$ cat config.mk
export PLATFORM = ihp-sg13g2
export DESIGN_NAME = cic_integrator_decim_flat
export DESIGN_NICKNAME = d
export VERILOG_FILES = /design/src/rtl/cic_integrator_decim_pkg.sv /design/src/rtl/cic_integrator_decim_if.sv /design/src/rtl/cic_integrator.sv /design/src/rtl/cic_integrator_decim.sv /design/src/flat_wrapper.sv
export SDC_FILE = /design/constraint.sdc
export NUM_CORES = 1
export LEC_CHECK = 0
export BUFFER_PORTS_ARGS = -buffer_cell sg13g2_buf_2
export CAP_MARGIN = 20
export CORE_UTILIZATION = 44
export CTS_BUF_LIST = sg13g2_buf_16
export DETAILED_ROUTE_END_ITERATION = 8
export SETUP_SLACK_MARGIN = 0.2
export SLEW_MARGIN = 20
export SYNTH_ARGS = -nofsm -noshare
export SYNTH_HDL_FRONTEND = slang
export SYNTH_SLANG_ARGS = --single-unit
$ cat constraint.sdc
create_clock -name clock -period 4.5 [get_ports clock]
set_input_delay 0 -clock clock [delete_from_list [all_inputs] [get_ports clock]]
set_output_delay 0 -clock clock [all_outputs]
set_load 0.1 [all_outputs]
$ cat src/rtl/cic_integrator_decim_pkg.sv
// rtl/cic_integrator_decim_pkg.sv - shared sizing helpers for the CIC integrator and comb chains
package cic_integrator_decim_pkg;

    // Smallest n with 2**n >= value; 0 for value <= 1.
    function automatic int clog2(input int value);
        int r;
        r = 0;
        for (int i = 0; i < 31; i++) begin
            if ((1 << i) < value) begin
                r = i + 1;
            end
        end
        return r;
    endfunction

    // Accumulator width that keeps the full integrate/comb chain exact.
    function automatic int min_acc_width(input int in_width, input int stages, input int decimation);
        return in_width + stages * clog2(decimation);
    endfunction

endpackage

$ cat src/rtl/cic_integrator_decim_if.sv
// rtl/cic_integrator_decim_if.sv - sample stream in, decimated stream out
interface cic_integrator_decim_if #(
    parameter int IN_WIDTH  = 16,
    parameter int ACC_WIDTH = 64
);
    logic                 in_strobe;
    logic [IN_WIDTH-1:0]  in_data;
    logic                 out_strobe;
    logic [ACC_WIDTH-1:0] out_data;

    modport master (
        output in_strobe,
        output in_data,
        input  out_strobe,
        input  out_data
    );

    modport slave (
        input  in_strobe,
        input  in_data,
        output out_strobe,
        output out_data
    );
endinterface

$ cat src/rtl/cic_integrator.sv
// rtl/cic_integrator.sv - one strobe-enabled modulo-2^WIDTH accumulator
module cic_integrator #(
    parameter int WIDTH = 64
) (
    input  logic             clock,
    input  logic             reset_n,
    input  logic             en,
    input  logic [WIDTH-1:0] addend,
    output logic [WIDTH-1:0] acc
);

    always_ff @(posedge clock or negedge reset_n) begin
        if (!reset_n) begin
            acc <= '0;
        end else if (en) begin
            acc <= acc + addend;
        end
    end

endmodule

$ cat src/rtl/cic_integrator_decim.sv
// rtl/cic_integrator_decim.sv - cascaded integrators with every DECIMATION-th value strobed out
module cic_integrator_decim
    import cic_integrator_decim_pkg::*;
#(
    parameter int STAGES     = 3,
    parameter int DECIMATION = 40,
    parameter int IN_WIDTH   = 16,
    parameter int ACC_WIDTH  = 64
) (
    input  logic                   clock,
    input  logic                   reset_n,
    cic_integrator_decim_if.slave  bus
);

    localparam int CNT_W = clog2(DECIMATION);
    localparam logic [CNT_W-1:0] CNT_LAST = CNT_W'(DECIMATION - 1);

    logic [ACC_WIDTH-1:0] sample_ext;
    logic [ACC_WIDTH-1:0] acc [STAGES];
    logic [ACC_WIDTH-1:0] last_next;
    logic [CNT_W-1:0]     count;
    logic                 strobe_q;
    logic [ACC_WIDTH-1:0] data_q;

    // Size cast of a signed operand sign-extends (or wraps when ACC_WIDTH is narrower).
    assign sample_ext = ACC_WIDTH'($signed(bus.in_data));

    for (genvar k = 0; k < STAGES; k++) begin : g_stage
        logic [ACC_WIDTH-1:0] addend;

        if (k == 0) begin : g_first
            assign addend = sample_ext;
        end else begin : g_chain
            assign addend = acc[k-1];
        end

        // The value the last stage is about to take, so the output needs no extra cycle.
        if (k == STAGES - 1) begin : g_last
            assign last_next = acc[k] + addend;
        end

        cic_integrator #(.WIDTH(ACC_WIDTH)) u_int (
            .clock   (clock),
            .reset_n (reset_n),
            .en      (bus.in_strobe),
            .addend  (addend),
            .acc     (acc[k])
        );
    end

    always_ff @(posedge clock or negedge reset_n) begin
        if (!reset_n) begin
            count    <= '0;
            strobe_q <= 1'b0;
            data_q   <= '0;
        end else if (bus.in_strobe) begin
            if (count == CNT_LAST) begin
                count    <= '0;
                strobe_q <= 1'b1;
                data_q   <= last_next;
            end else begin
                count    <= count + CNT_W'(1);
                strobe_q <= 1'b0;
            end
        end else begin
            strobe_q <= 1'b0;
        end
    end

    assign bus.out_strobe = strobe_q;
    assign bus.out_data   = data_q;

endmodule

$ cat src/flat_wrapper.sv
// flat-port wrapper written by rule: the top's interface ports become plain ports
module cic_integrator_decim_flat import cic_integrator_decim_pkg::*;
#(
    parameter int STAGES     = 3,
    parameter int DECIMATION = 40,
    parameter int IN_WIDTH   = 16,
    parameter int ACC_WIDTH  = 64
)
  (clock, reset_n, bus_in_strobe, bus_in_data, bus_out_strobe, bus_out_data);
  cic_integrator_decim_if #(.IN_WIDTH(IN_WIDTH), .ACC_WIDTH(ACC_WIDTH)) bus_i ();
  input  logic clock;
  input  logic reset_n;
  input wire logic [$bits(bus_i.in_strobe)-1:0] bus_in_strobe;
  input wire logic [$bits(bus_i.in_data)-1:0] bus_in_data;
  output wire logic [$bits(bus_i.out_strobe)-1:0] bus_out_strobe;
  output wire logic [$bits(bus_i.out_data)-1:0] bus_out_data;
  assign bus_i.in_strobe = bus_in_strobe;
  assign bus_i.in_data = bus_in_data;
  assign bus_out_strobe = bus_i.out_strobe;
  assign bus_out_data = bus_i.out_data;
  cic_integrator_decim #(.STAGES(STAGES), .DECIMATION(DECIMATION), .IN_WIDTH(IN_WIDTH), .ACC_WIDTH(ACC_WIDTH)) u_core (.clock(clock), .reset_n(reset_n), .bus(bus_i));
endmodule
### Word-level counts from Yosys, hierarchy flattened

Cells that the tools add are included.

| word-level totals | value |
|---|---|
| register bits after elaboration | 263 |
| input port bits | 19 |
| output and inout bits | 65 |
| word-level logic and storage cells | 15 |

| operators by class | value |
|---|---|
| add/subtract/negate cells | 4 |
| equal/unequal tests | 1 |
| muxes and demuxes | 3 |
| reductions and logical operators | 1 |

Operator list:

| operator | number |
|---|---|
| adder 64 bit | 3 |
| adder 6 x 1 -> 6 bit, second input constant | 1 |
| equality test 6 bit, second input constant | 1 |
| 2-to-1 mux 6 bit | 1 |
| 2-to-1 mux 1 bit | 2 |
| AND reduction 2 bit | 1 |

### Longest topological paths before layout

Gate-level depths: netlist of run 1.

| logic depth | value |
|---|---|
| word-level depth | 3 |
| depth in mapped cells | 33 |
| depth with buffers taken out | 22 |

### By module

A second synthesis of run 1 with hierarchy kept.

| unflattened totals | value |
|---|---|
| cells, all modules | 3793 |
| area, all modules | 48217.8 um2 |

By module, submodules not included:

| module | times used | cells an instance | area each (um2) | sequential area each (um2) |
|---|---|---|---|---|
| cic_integrator | 3 | 955 | 12156.1 | 3135.3 |
| cic_integrator_decim | 1 | 928 | 11749.6 | 3478.2 |

### Worst setup path before layout of run 1

Ideal clock, no wire load.

| path | value |
|---|---|
| kind | reg2reg |
| from | register u_core.g_stage[1].u_int.acc[1] |
| to | register u_core.data_q[60], in the netlist u_core.bus.out_data[60] |
| library setup time | 128 ps |
| data arrival time | 3489 ps |
| required time | 4372 ps |
| path slack | 882 ps |
| stages on the path, launching flop included | 34 |
| path buffers | 11 |
| period minus slack after synthesis | 3618 ps |
| path through | dfrbpq_1 buf_16 a22oi_1 or3_1 buf_2 a221oi_1 and3_1 buf_8 a221oi_1 a221oi_1 buf_2 a221oi_1 buf_4 or4_1 buf_4 a221oi_1 nor3_2 a21o_1 buf_4 a21o_1 buf_4 o21ai_1 o21ai_1 and2_1 buf_4 o21ai_1 buf_4 and2_2 or2_2 buf_8 a21o_1 o21ai_1 xor2_1 o21ai_1 |

| on the way | value |
|---|---|
| longest elaborated chain between the ends | 1 |

RTL lines:

| item | line | source |
|---|---|---|
| from (decl) | cic_integrator.sv:9 | `output logic [WIDTH-1:0] acc` |
| from (signal assigned) | cic_integrator.sv:16 | `acc <= acc + addend;` |
| adder 64 bit | cic_integrator_decim.sv:39 | `assign last_next = acc[k] + addend;` |
| to (signal assigned) | cic_integrator_decim.sv:60 | `data_q <= last_next;` |
| to (decl) | cic_integrator_decim.sv:23 | `logic [ACC_WIDTH-1:0] data_q;` |

Every way passes these cells.
A chain may end at the register's enable or synchronous reset.

### Final worst setup path of run 1

| path | value |
|---|---|
| from | register u_core.g_stage[1].u_int.acc[20] |
| to | register u_core.g_stage[1].u_int.acc[61] |

| on the way | value |
|---|---|
| longest elaborated chain between the ends | 1 |

RTL lines:

| item | line |
|---|---|
| adder 64 bit | cic_integrator.sv:16 |

Every way passes these cells.

==> results of run 1 <==
metrics by stage:
step	util	power, µW	cells
after floorplan	-	12300	2652
after global placement	0.436	13300	2629
after detailed placement	0.436	13400	2629
after CTS	0.466	15800	2691
after global routing	0.466	16900	2696
final	0.466	15800	2696
cells in the mapped netlist, drive strengths merged:
master  number
and4        11
nor2       244
nor3        59
and3        22
or4          7
a22oi       32
nand3       59
xor2       141
a221oi      37
nor2b       29
nand3b      24
a21o        60
inv         89
nand4       45
a21oi      140
nand2b      46
buf        327
o21ai      239
nand2      303
nor4        47
or3         15
dfrbpq     263
or2         39
xnor2      306
and2        58
mux2        10
cell usage in the layout, fill, tap and decap left out, types with 87 or more instances in the layout:
| master | synthesis | layout |
|---|---|---|
| a21oi_1 | 136 | 136 |
| buf_1 | 233 | 222 |
| buf_2 | 51 | 87 |
| dfrbpq_1 | 263 | 263 |
| inv_1 | 89 | 90 |
| nand2_1 | 303 | 303 |
| nor2_1 | 241 | 241 |
| o21ai_1 | 239 | 239 |
| xnor2_1 | 306 | 306 |
| xor2_1 | 141 | 141 |
sequential cells by signal (all words and copies together), names as in the netlist:
register / cells
u_core.bus.out_strobe: 1
u_core.count: 6
u_core.g_stage.u_int.acc: 192
u_core.bus.out_data: 64
power breakdown:
part	internal, µW	total, µW	switching (µW)
Clock	1580	2340	752
Combinational	3210	7830	4620
Sequential	4790	5650	865
Total	9580	15800	6240
worst paths after layout:
check,startpoint,end,slack (ns),cells after the start
max,u_core.g_stage[1].u_int.acc[20],u_core.g_stage[1].u_int.acc[61],0.58,23
min,bus_in_data[8],u_core.g_stage[0].u_int.acc[8],0.05,5
max reg2reg,u_core.g_stage[1].u_int.acc[20],u_core.g_stage[1].u_int.acc[61],0.58,23
min reg2reg,u_core.bus.out_data[22],u_core.bus.out_data[22],0.28,2
max in group asynchronous,reset_n,u_core.bus.out_data[9],2.87,7
min in group asynchronous,reset_n,u_core.bus.out_strobe,0.37,2
logic make-up (layout without fill, tap and decap cells):
logic type                after synthesis  count (layout)  synth area share
DFF                                   263             263             0.350
xor gates and xnor gates              447             447             0.176
AOI/OAI and AO/OA                     508             508             0.139
and+or+nand+nor                      1008            1008             0.237
muxes                                  10              10           0.00493
buffers and inverters                 416             460            0.0937
routing by layer:
layer / up-vias / GRT usage / wire length, µm
Metal1: 8990 / - / -
Metal2: 7876 / 0.200 / 34100
Metal3: 389 / 0.130 / 29800
Metal4: 3 / 0.00181 / 2230
Metal5: - / 0 / 10
tightest hold or removal path: cells and delay by family:
kind          cells  cell delay, ns
xor+xnor          2            0.12
buf+inv           2            0.12
simple gates      1            0.05
final cells by class:
cell class                 count  area share
clock inverter                 1    0.000141
timing repair buffer         321      0.0671
clock buffer                  49      0.0574
multi-input combinational   1973       0.530
inverter                      89      0.0125
sequential                   263       0.333
timing repair:
| item | 4_1_cts | 5_1_grt |
|---|---|---|
| endpoints found under the setup margin | 0 | 7 |
| hold buffers | 12 | 0 |
| hold endpoints to repair | 14 | 0 |
| setup buffers | 0 | 5 |
==> qor.yml, run 1 <==
status:
  status: "complete, no violations"
layout:
  final_layout_size_suffix_gt1_frac: 0.0568
  layout.nets: 2709
  regArea_um2: 12900
  design_area_um2: 38700
  fillers: 4935
  diodes: 0
  area_delta_synth_final_pct: 5.04
  multiInputGateArea_um2: 20500
critical_path:
  critPathLaunchType: "register"
  criticalPathCategory: "reg2reg"
  crit_path_max_incr_delay_ns: 0.22
  cp_cell_sequence: "buf_1, xor2_1, nand4_1, nand2b_1, or3_1, a221oi_1, a21o_1, a21oi_2, o21ai_1, a221oi_1, o21ai_1, a21o_2, a21oi_1, o21ai_1, a21oi_1, o21ai_1, a21oi_1, o21ai_1, nand3_1, a221oi_1, or3_1, nand3_1, xnor2_1"
  worstPathArrival_ns: 4.06
  cpMaxStageDelayCell: "dfrbpq_1"
  required_ns: 4.64
  path_buf_inv: 1
  path_common_cell: "o21ai_1"
  end_kind: "register"
  critPathTopFamily: "compound AO/OA/AOI/OAI gates"
  cp_max_fo: 8
clocking:
  root_buffer: "buf_16"
  clock_latency_ns: 0.27
  cts_tree: "built"
  clockBufferDepth: 3
  cts_max_level: 3
  cts_buffers: 42
  cts.sinks: 263
  clkSlewWorstSetupHoldPaths_ns: 0.02
  cts_resized: 0
synthesis:
  ys_top_cells_by_area: "dfrbpq_1 35%, xnor2_1 12%, nand2_1 6.0%"
  netlist_instances: 2652
  avgSynthCellArea_um2: 13.9
  yosysSeqAreaShare: 0.350
  ys_warn_count: 1
  synth_top_area_share: 0.350
  ys_seq_elements: 263
  syn-cell-area_um2: 36800
  yosysTopAreaCell: "dfrbpq_1"
  yosysUniqueCellTypes: 37
  synth_nets: 2671
route:
  routedWlPerCell_um: 24.6
  ant_nets: 0
  num_vias: 17258
  routed_wl_um: 66200
  drcViolationCount: 0
  drt_pass1_iterations: 5
  drt-initial-drc-count: 966
  vias_per_cell: 6.40
global_routing:
  grt_start_max_net_pins: 9
  first_global_vias: 17088
  overflow: 0
  grt_usage: 0.0813
  antenna_found_initial: 0
  grt_pass1_wl_um: 108000
floorplanning:
  num_rows: 76
  ios: 84
  taps: 0
  die_h_um: 324
  core_um2: 83000
  fp.dieW_um: 324
  die-area_um2: 105000
  floorplan.initialDensity: 0.444
pwr:
  vdd_drop_max_v: 0.00970
  leakagePower_uw: 2.98
  powerDensity_nw_per_um2: 409
min_path:
  hp-class: "in2reg"
timing:
  worstMarginPinSlew_ns: 0.453
  rsz0062_at_grt: "false"
  fmax_ghz: 0.255
  finalSetupViolCount: 0
  fin_skew_ns: 0.00773
  min_period_ns: 3.92
  hold_viol_final: 0
  drv_fanout: 0
  finalMaxSlewViolations: 0
  min_period_over_period: 0.871
  slew-limit-headroom: 0.819
  setup_ws_ns: 0.580
  hold_ws_ns: 0.0532
  final.setup.tns_ns: 0
placed_design:
  hpwl_um: 51800
  place_congestion: 0.463
  io_buffers: 83
  place_area_um2: 36200
  place_ws_ns: 0.269
job:
  maxCapViolCount: 0
Power figures use the tool's default switching activity.
==> inputs of run 2 (changes only) <==
Settings changed: CELL_PAD_IN_SITES_DETAIL_PLACEMENT set to 0, CELL_PAD_IN_SITES_GLOBAL_PLACEMENT set to 1, PLACE_DENSITY_LB_ADDON set to 0.1.
==> run 2 against run 1 <==
- total power shrank 0.64%
- worst hold slack gained 0.014 ns
- clock-buffer cell count is the same
- clock power is essentially flat
- die area is the same
==> qor.yml, run 2 (synthesized netlist as in run 1, its figures left out) <==
pwr:
  p_sw_frac: 0.391  # was 0.394
  seq_power_share: 0.361  # was 0.357
  powerDensity_nw_per_um2: 406  # was 409 nW/µm²
  vdd_drop_max_v: 0.0102  # was 0.00970 V
  intPower_uw: 9570  # was 9580 µW
  combPwrFrac: 0.489  # was 0.495
  leakagePower_uw: 2.96  # was 2.98 µW
  pwr-share-clk: 0.150  # was 0.148
  power_switching_uw: 6150  # was 6240 µW
status:
  status: "complete, no violations"  # unchanged
timing:
  min_period_over_period: 0.873  # was 0.871
  worstMarginPinSlew_ns: 0.509  # was 0.453 ns
  min_period_ns: 3.93  # was 3.92 ns
  finalSetupViolCount: 0  # unchanged
  rsz0062_at_grt: "true"  # was false
  hold_ws_ns: 0.0672  # was 0.0532 ns
  hold_viol_final: 0  # unchanged
  final.setup.tns_ns: 0  # unchanged
  drv_fanout: 0  # unchanged
  slew-limit-headroom: 0.797  # was 0.819
  setup_ws_ns: 0.572  # was 0.580 ns
  finalMaxSlewViolations: 0  # unchanged
  fmax_ghz: 0.255  # about the same
  fin_skew_ns: 0.00832  # was 0.00773 ns
clocking:
  cts_max_level: 3  # unchanged
  cts.sinks: 263  # unchanged
  cts_tree: "built"  # unchanged
  clock_latency_ns: 0.28  # was 0.27 ns
  clockBufferDepth: 3  # unchanged
  cts_buffers: 42  # unchanged
  clkSlewWorstSetupHoldPaths_ns: 0.03  # was 0.02 ns
  cts_resized: 0  # unchanged
  root_buffer: "buf_16"  # unchanged
placed_design:
  io_buffers: 83  # unchanged
  hpwl_um: 52600  # was 51800 µm
  place_congestion: 0.470  # was 0.463
  post-place-cells: 2621  # was 2629
  place_ws_ns: 0.355  # was 0.269 ns
critical_path:
  rr_endpoint: "u_core.bus.out_data[60]"  # was u_core.g_stage[1].u_int.acc[61]
  rr_worst_depth: 23  # unchanged
  endpoint: "u_core.bus.out_data[60]"  # was u_core.g_stage[1].u_int.acc[61]
  end_kind: "register"  # unchanged
  rr_startpoint: "u_core.g_stage[1].u_int.acc[0]"  # was u_core.g_stage[1].u_int.acc[20]
  criticalPathCategory: "reg2reg"  # unchanged
  crit_start: "u_core.g_stage[1].u_int.acc[0]"  # was u_core.g_stage[1].u_int.acc[20]
  critPathLaunchType: "register"  # unchanged
  worstPathArrival_ns: 4.07  # was 4.06 ns
  cp_max_fo: 8  # unchanged
  required_ns: 4.64  # about the same
  rrSetupSlack_ns: 0.57  # was 0.58 ns
layout:
  largest_register: "u_core.g_stage.u_int.acc"  # unchanged
  layout_common_cells: "306 x xnor2_1, 303 x nand2_1, 263 x dfrbpq_1"  # unchanged
  final_layout_size_suffix_gt1_frac: 0.0568  # about the same
  fin_cells: 2692  # was 2696
  area_delta_synth_final_pct: 5.04  # about the same
  layout.nets: 2705  # was 2709
  final_common_cell: "xnor2_1"  # unchanged
  largest_reg_flops: 192  # unchanged
  fillers: 5075  # was 4935
  diodes: 0  # unchanged
global_routing:
  grt_usage: 0.0839  # was 0.0813
  grt_start_max_net_pins: 9  # unchanged
  grt_pass1_wl_um: 110000  # was 108000 µm
  overflow: 0  # unchanged
  first_global_vias: 17493  # was 17088
  antenna_found_initial: 0  # unchanged
floorplanning:
  die_h_um: 324  # unchanged
  die-area_um2: 105000  # unchanged
  num_rows: 76  # unchanged
  core_um2: 83000  # unchanged
  floorplan.initialDensity: 0.444  # unchanged
  ios: 84  # unchanged
  fp.dieW_um: 324  # unchanged
  taps: 0  # unchanged
route:
  routed_wl_um: 67500  # was 66200 µm
  routedWlPerCell_um: 25.1  # was 24.6 µm
  drt_pass1_iterations: 5  # unchanged
  drcViolationCount: 0  # unchanged
  ant_nets: 0  # unchanged
  num_vias: 16856  # was 17258
  vias_per_cell: 6.26  # was 6.40
  drt-initial-drc-count: 805  # was 966
min_path:
  hp-class: "in2reg"  # unchanged
job:
  maxCapViolCount: 0  # unchanged
[run 2: cell count changes in the layout (fill, tap and decap cells not counted)]
cell,change
buf_1,-7
dlygate4sd3_1,+3
[run 2: power by group through the flow]
| stage | registers [µW] | clock network, µW | logic, µW |
|---|---|---|---|
| 6_report | 5670 | 2360 | 7690 |
| 5_1_grt | 5830 | 2480 | 8570 |
| 4_1_cts | 5690 | 2390 | 7720 |
| 3_5_place_dp | 5710 | 0 | 7660 |
| 3_3_place_gp | 5670 | 0 | 7620 |
| 2_1_floorplan | 5630 | 0 | 6680 |
[run 2: timing repair]
action                     in CTS  in global routing
setup buffers                   0                  6
hold endpoints to repair       16                  0
hold buffers                   15                  0
setup endpoints to repair       0                  8
[run 2: cell type report]
| class | count | area [µm²] | area share |
|---|---|---|---|
| clock inverters | 1 | 5.44 | 0.000141 |
| multi-input cells | 1973 | 20500 | 0.530 |
| clock buffers | 49 | 2220 | 0.0574 |
| inverters | 89 | 484 | 0.0125 |
| flip-flops and latches | 263 | 12900 | 0.333 |
| repair buffers | 317 | 2590 | 0.0671 |
[run 2: worst min path at each step]
stage | from | to | slack (ns) | depth (start not counted)
6_report | bus_in_data[9] | u_core.g_stage[0].u_int.acc[9] | 0.07 | 4
3_3_place_gp | bus_in_data[0] | u_core.g_stage[0].u_int.acc[0] | 0.20 | 3
4_1_cts | bus_in_data[9] | u_core.g_stage[0].u_int.acc[9] | 0.02 | 4
3_5_place_dp | bus_in_data[0] | u_core.g_stage[0].u_int.acc[0] | 0.21 | 3
2_1_floorplan | reset_n | u_core.bus.out_data[0] | 0.1 | 0
5_1_grt | bus_in_data[9] | u_core.g_stage[0].u_int.acc[9] | 0.03 | 4
[run 2: per-stage QoR]
step	power, µW	utilization	cell area [µm²]
after floorplan	12300	-	36800
after global placement	13300	0.436	36200
after detailed placement	13400	0.436	36200
after CTS	15800	0.465	38600
after global routing	16900	0.466	38700
final	15700	0.466	38700
[run 2: layer usage]
metal | part of all wire | track usage | wire (µm) | vias to the layer above
Metal4 | 0.019 | 0 | 1290 | 3
Metal5 | 0.00067 | 0 | 45 | -
Metal3 | 0.45 | 0.137 | 30500 | 226
Metal1 | - | - | - | 8999
Metal2 | 0.53 | 0.205 | 35700 | 7628
[run 2: worst max-delay path, cell delays in order, from the launching register on]
cell and delay [ns]:
dfrbpq_1 0.26, a22oi_1 0.11, or3_1 0.19, a221oi_1 0.14
and3_1 0.21, a221oi_1 0.10, a221oi_1 0.30, a221oi_1 0.28
or4_1 0.29, a221oi_1 0.19, nor3_2 0.12, a21o_1 0.18
a21o_1 0.16, o21ai_1 0.19, o21ai_1 0.08, and2_1 0.12
o21ai_1 0.10, buf_2 0.13, and2_2 0.11, or2_2 0.10
a21o_1 0.11, o21ai_1 0.08, xor2_1 0.13, o21ai_1 0.11
==> inputs of run 3 (changes only) <==
Settings changed: PLACE_DENSITY set to 0.72, PLACE_DENSITY_LB_ADDON 0.1 to not set.
==> run 3 against run 2 <==
- clock power about the same
- design area about the same
- first-iteration DRC count rose by 5.1%
- sequential share of layout area is essentially flat
- fmax is 1.1% higher
- cell count about the same
- via count increased by 0.57%
- critical path depth grew 1
- total power barely moved
- clock-buffer cell count is the same
- sequential power about the same
- largest cell class unchanged
==> qor.yml, run 3 (synthesized netlist as in run 1, its figures left out) <==
placed_design:
  hpwl_um: 52100  # was 52600 µm
  io_buffers: 83  # unchanged
  place_congestion: 0.475  # was 0.470
floorplanning:
  taps: 0  # unchanged
  die_h_um: 324  # unchanged
  floorplan.initialDensity: 0.444  # unchanged
  core_um2: 83000  # unchanged
  die-area_um2: 105000  # unchanged
  ios: 84  # unchanged
  fp.dieW_um: 324  # unchanged
  num_rows: 76  # unchanged
timing:
  finalSetupViolCount: 0  # unchanged
  worstMarginPinSlew_ns: 0.494  # was 0.509 ns
  finalMaxSlewViolations: 0  # unchanged
  slew-limit-headroom: 0.803  # was 0.797
  final.setup.tns_ns: 0  # unchanged
  hold_viol_final: 0  # unchanged
  fin_skew_ns: 0.00642  # was 0.00832 ns
  drv_fanout: 0  # unchanged
  min_period_over_period: 0.863  # was 0.873
  rsz0062_at_grt: "false"  # was true
  fmax_ghz: 0.257  # was 0.255 GHz
  min_period_ns: 3.88  # was 3.93 ns
critical_path:
  required_ns: 4.65  # was 4.64 ns
  critPathLaunchType: "register"  # unchanged
  path_common_cell: "o21ai_1"
  worstPathArrival_ns: 4.03  # was 4.07 ns
  cpMaxStageDelayCell: "dfrbpq_1"  # was a221oi_1
  rr_worst_depth: 24  # was 23
  rr_startpoint: "u_core.g_stage[1].u_int.acc[20]"  # was u_core.g_stage[1].u_int.acc[0]
  criticalPathCategory: "reg2reg"  # unchanged
  rr_endpoint: "u_core.g_stage[1].u_int.acc[61]"  # was u_core.bus.out_data[60]
  rrSetupSlack_ns: 0.62  # was 0.57 ns
  cp_max_fo: 6  # was 8
  end_kind: "register"  # unchanged
  cp_cell_sequence: "buf_1, xor2_1, nand4_1, nand2b_1, or3_1, a221oi_1, buf_2, a21o_1, a21oi_2, o21ai_1, a221oi_1, o21ai_1, a21o_2, a21oi_1, o21ai_1, a21oi_1, o21ai_1, a21oi_1, o21ai_1, nand3_1, a221oi_1, or3_1, nand3_1, xnor2_1"  # was a22oi_1, or3_1, a221oi_1, and3_1, a221oi_1, a221oi_1, a221oi_1, or4_1, a221oi_1, nor3_2, a21o_1, a21o_1, o21ai_1, o21ai_1, and2_1, o21ai_1, buf_2, and2_2, or2_2, a21o_1, o21ai_1, xor2_1, o21ai_1
  crit_path_max_incr_delay_ns: 0.24  # was 0.30 ns
layout:
  layout_common_cells: "306 x xnor2_1, 303 x nand2_1, 263 x dfrbpq_1"  # unchanged
  largest_register: "u_core.g_stage.u_int.acc"  # unchanged
  final_layout_size_suffix_gt1_frac: 0.0568  # about the same
  layout.nets: 2707  # was 2705
  largest_reg_flops: 192  # unchanged
  area_delta_synth_final_pct: 5.03  # was 5.04%
  final_common_cell: "xnor2_1"  # unchanged
  diodes: 0  # unchanged
route:
  route.metal3.wl_um: 29400  # was 30500 µm
  routed_wl_um: 66200  # was 67500 µm
  drcViolationCount: 0  # unchanged
  num_vias: 16952  # was 16856
  vias_per_cell: 6.29  # was 6.26
  routedWlPerCell_um: 24.6  # was 25.1 µm
  drt_pass1_iterations: 5  # unchanged
  drt-initial-drc-count: 846  # was 805
  drt-metal2-wl_um: 35100  # was 35700 µm
  ant_nets: 0  # unchanged
  wl_metal4_um: 1510  # was 1290 µm
global_routing:
  grt_usage: 0.0819  # was 0.0839
  grt_start_max_net_pins: 9  # unchanged
  overflow: 0  # unchanged
  first_global_vias: 17216  # was 17493
  grt_pass1_wl_um: 108000  # was 110000 µm
  antenna_found_initial: 0  # unchanged
clocking:
  cts_tree: "built"  # unchanged
  clock_latency_ns: 0.27  # was 0.28 ns
  cts_max_level: 3  # unchanged
  cts.sinks: 263  # unchanged
  clockBufferDepth: 3  # unchanged
  root_buffer: "buf_16"  # unchanged
  cts_resized: 0  # unchanged
  clkSlewWorstSetupHoldPaths_ns: 0.03  # about the same
  cts_buffers: 42  # unchanged
min_path:
  holdPathEnd: "u_core.g_stage[0].u_int.acc[8]"  # was u_core.g_stage[0].u_int.acc[9]
  hold_depth: 5  # was 4
  hp-class: "in2reg"  # unchanged
  min_from: "bus_in_data[8]"  # was bus_in_data[9]
job:
  maxCapViolCount: 0  # unchanged
pwr:
  leakagePower_uw: 2.97  # was 2.96 µW
  p_total_uw: 15700  # about the same
  powerDensity_nw_per_um2: 406  # about the same
  vdd_drop_max_v: 0.0105  # was 0.0102 V
status:
  status: "complete, no violations"  # unchanged
==> run 3: cell types whose count changed in the layout (fill, tap and decap cells not counted), sizes merged <==
cell and delta:
dlygate4sd3 -2, buf +4
==> run 3: area by class of cell <==
cell class	instances	area (µm²)
flip-flops and latches	263	12900
inverters	89	484
repair buffers	319	2590
multi-input cells	1973	20500
fillers	4992	44300
clock buffers	49	2220
clock inverters	1	5.44
==> run 3: report_power, final <==
part | switching [µW] | internal, µW
Combinational | 4520 | 3210
Clock | 753 | 1580
Sequential | 872 | 4790
==> run 3: worst max path at each step <==
stage                     cells after the start  slack, ns                              end                            start
after floorplan                              33       0.88          u_core.bus.out_data[60]   u_core.g_stage[1].u_int.acc[1]
after global placement                       22       0.42          u_core.bus.out_data[60]   u_core.g_stage[1].u_int.acc[0]
after detailed placement                     22       0.27  u_core.g_stage[2].u_int.acc[60]   u_core.g_stage[1].u_int.acc[0]
after CTS                                    22       0.25  u_core.g_stage[2].u_int.acc[60]   u_core.g_stage[1].u_int.acc[0]
after global routing                         24       0.25  u_core.g_stage[1].u_int.acc[61]  u_core.g_stage[1].u_int.acc[20]
final                                        24       0.62  u_core.g_stage[1].u_int.acc[61]  u_core.g_stage[1].u_int.acc[20]
==> run 3: metrics by stage <==
step	setup WS, ns	hold WS [ns]	cells	util	area (µm²)
after floorplan	0.882	0.0970	2652	-	36800
after global placement	0.420	0.198	2626	0.436	36200
after detailed placement	0.274	0.210	2626	0.436	36200
after CTS	0.249	0.0123	2689	0.465	38600
after global routing	0.252	0.0369	2694	0.466	38700
final	0.616	0.0517	2694	0.466	38700
==> run 3: worst max-delay path, delay by kind of cell, from the launching register on <==
kind,cells,cell delay (ns)
XOR/XNOR,2,0.27
AO/OA/AOI/OAI,14,2.08
buffers and inverters,2,0.31
AND/OR/NAND/NOR,6,0.88
flip-flops,1,0.24
==> run 3: metal layers <==
layer	global-route usage	vias up	share of wire
Metal1	-	9018	-
Metal2	0.202	7653	0.53
Metal3	0.131	271	0.45
Metal4	0.00125	10	0.023
Metal5	0	-	0.00085
==> run 3: repair_timing <==
action | in CTS | in global routing
hold buffers | 13 | 0
endpoints found under the setup margin | 0 | 9
endpoints found under the hold margin | 14 | 0
setup buffers | 0 | 5
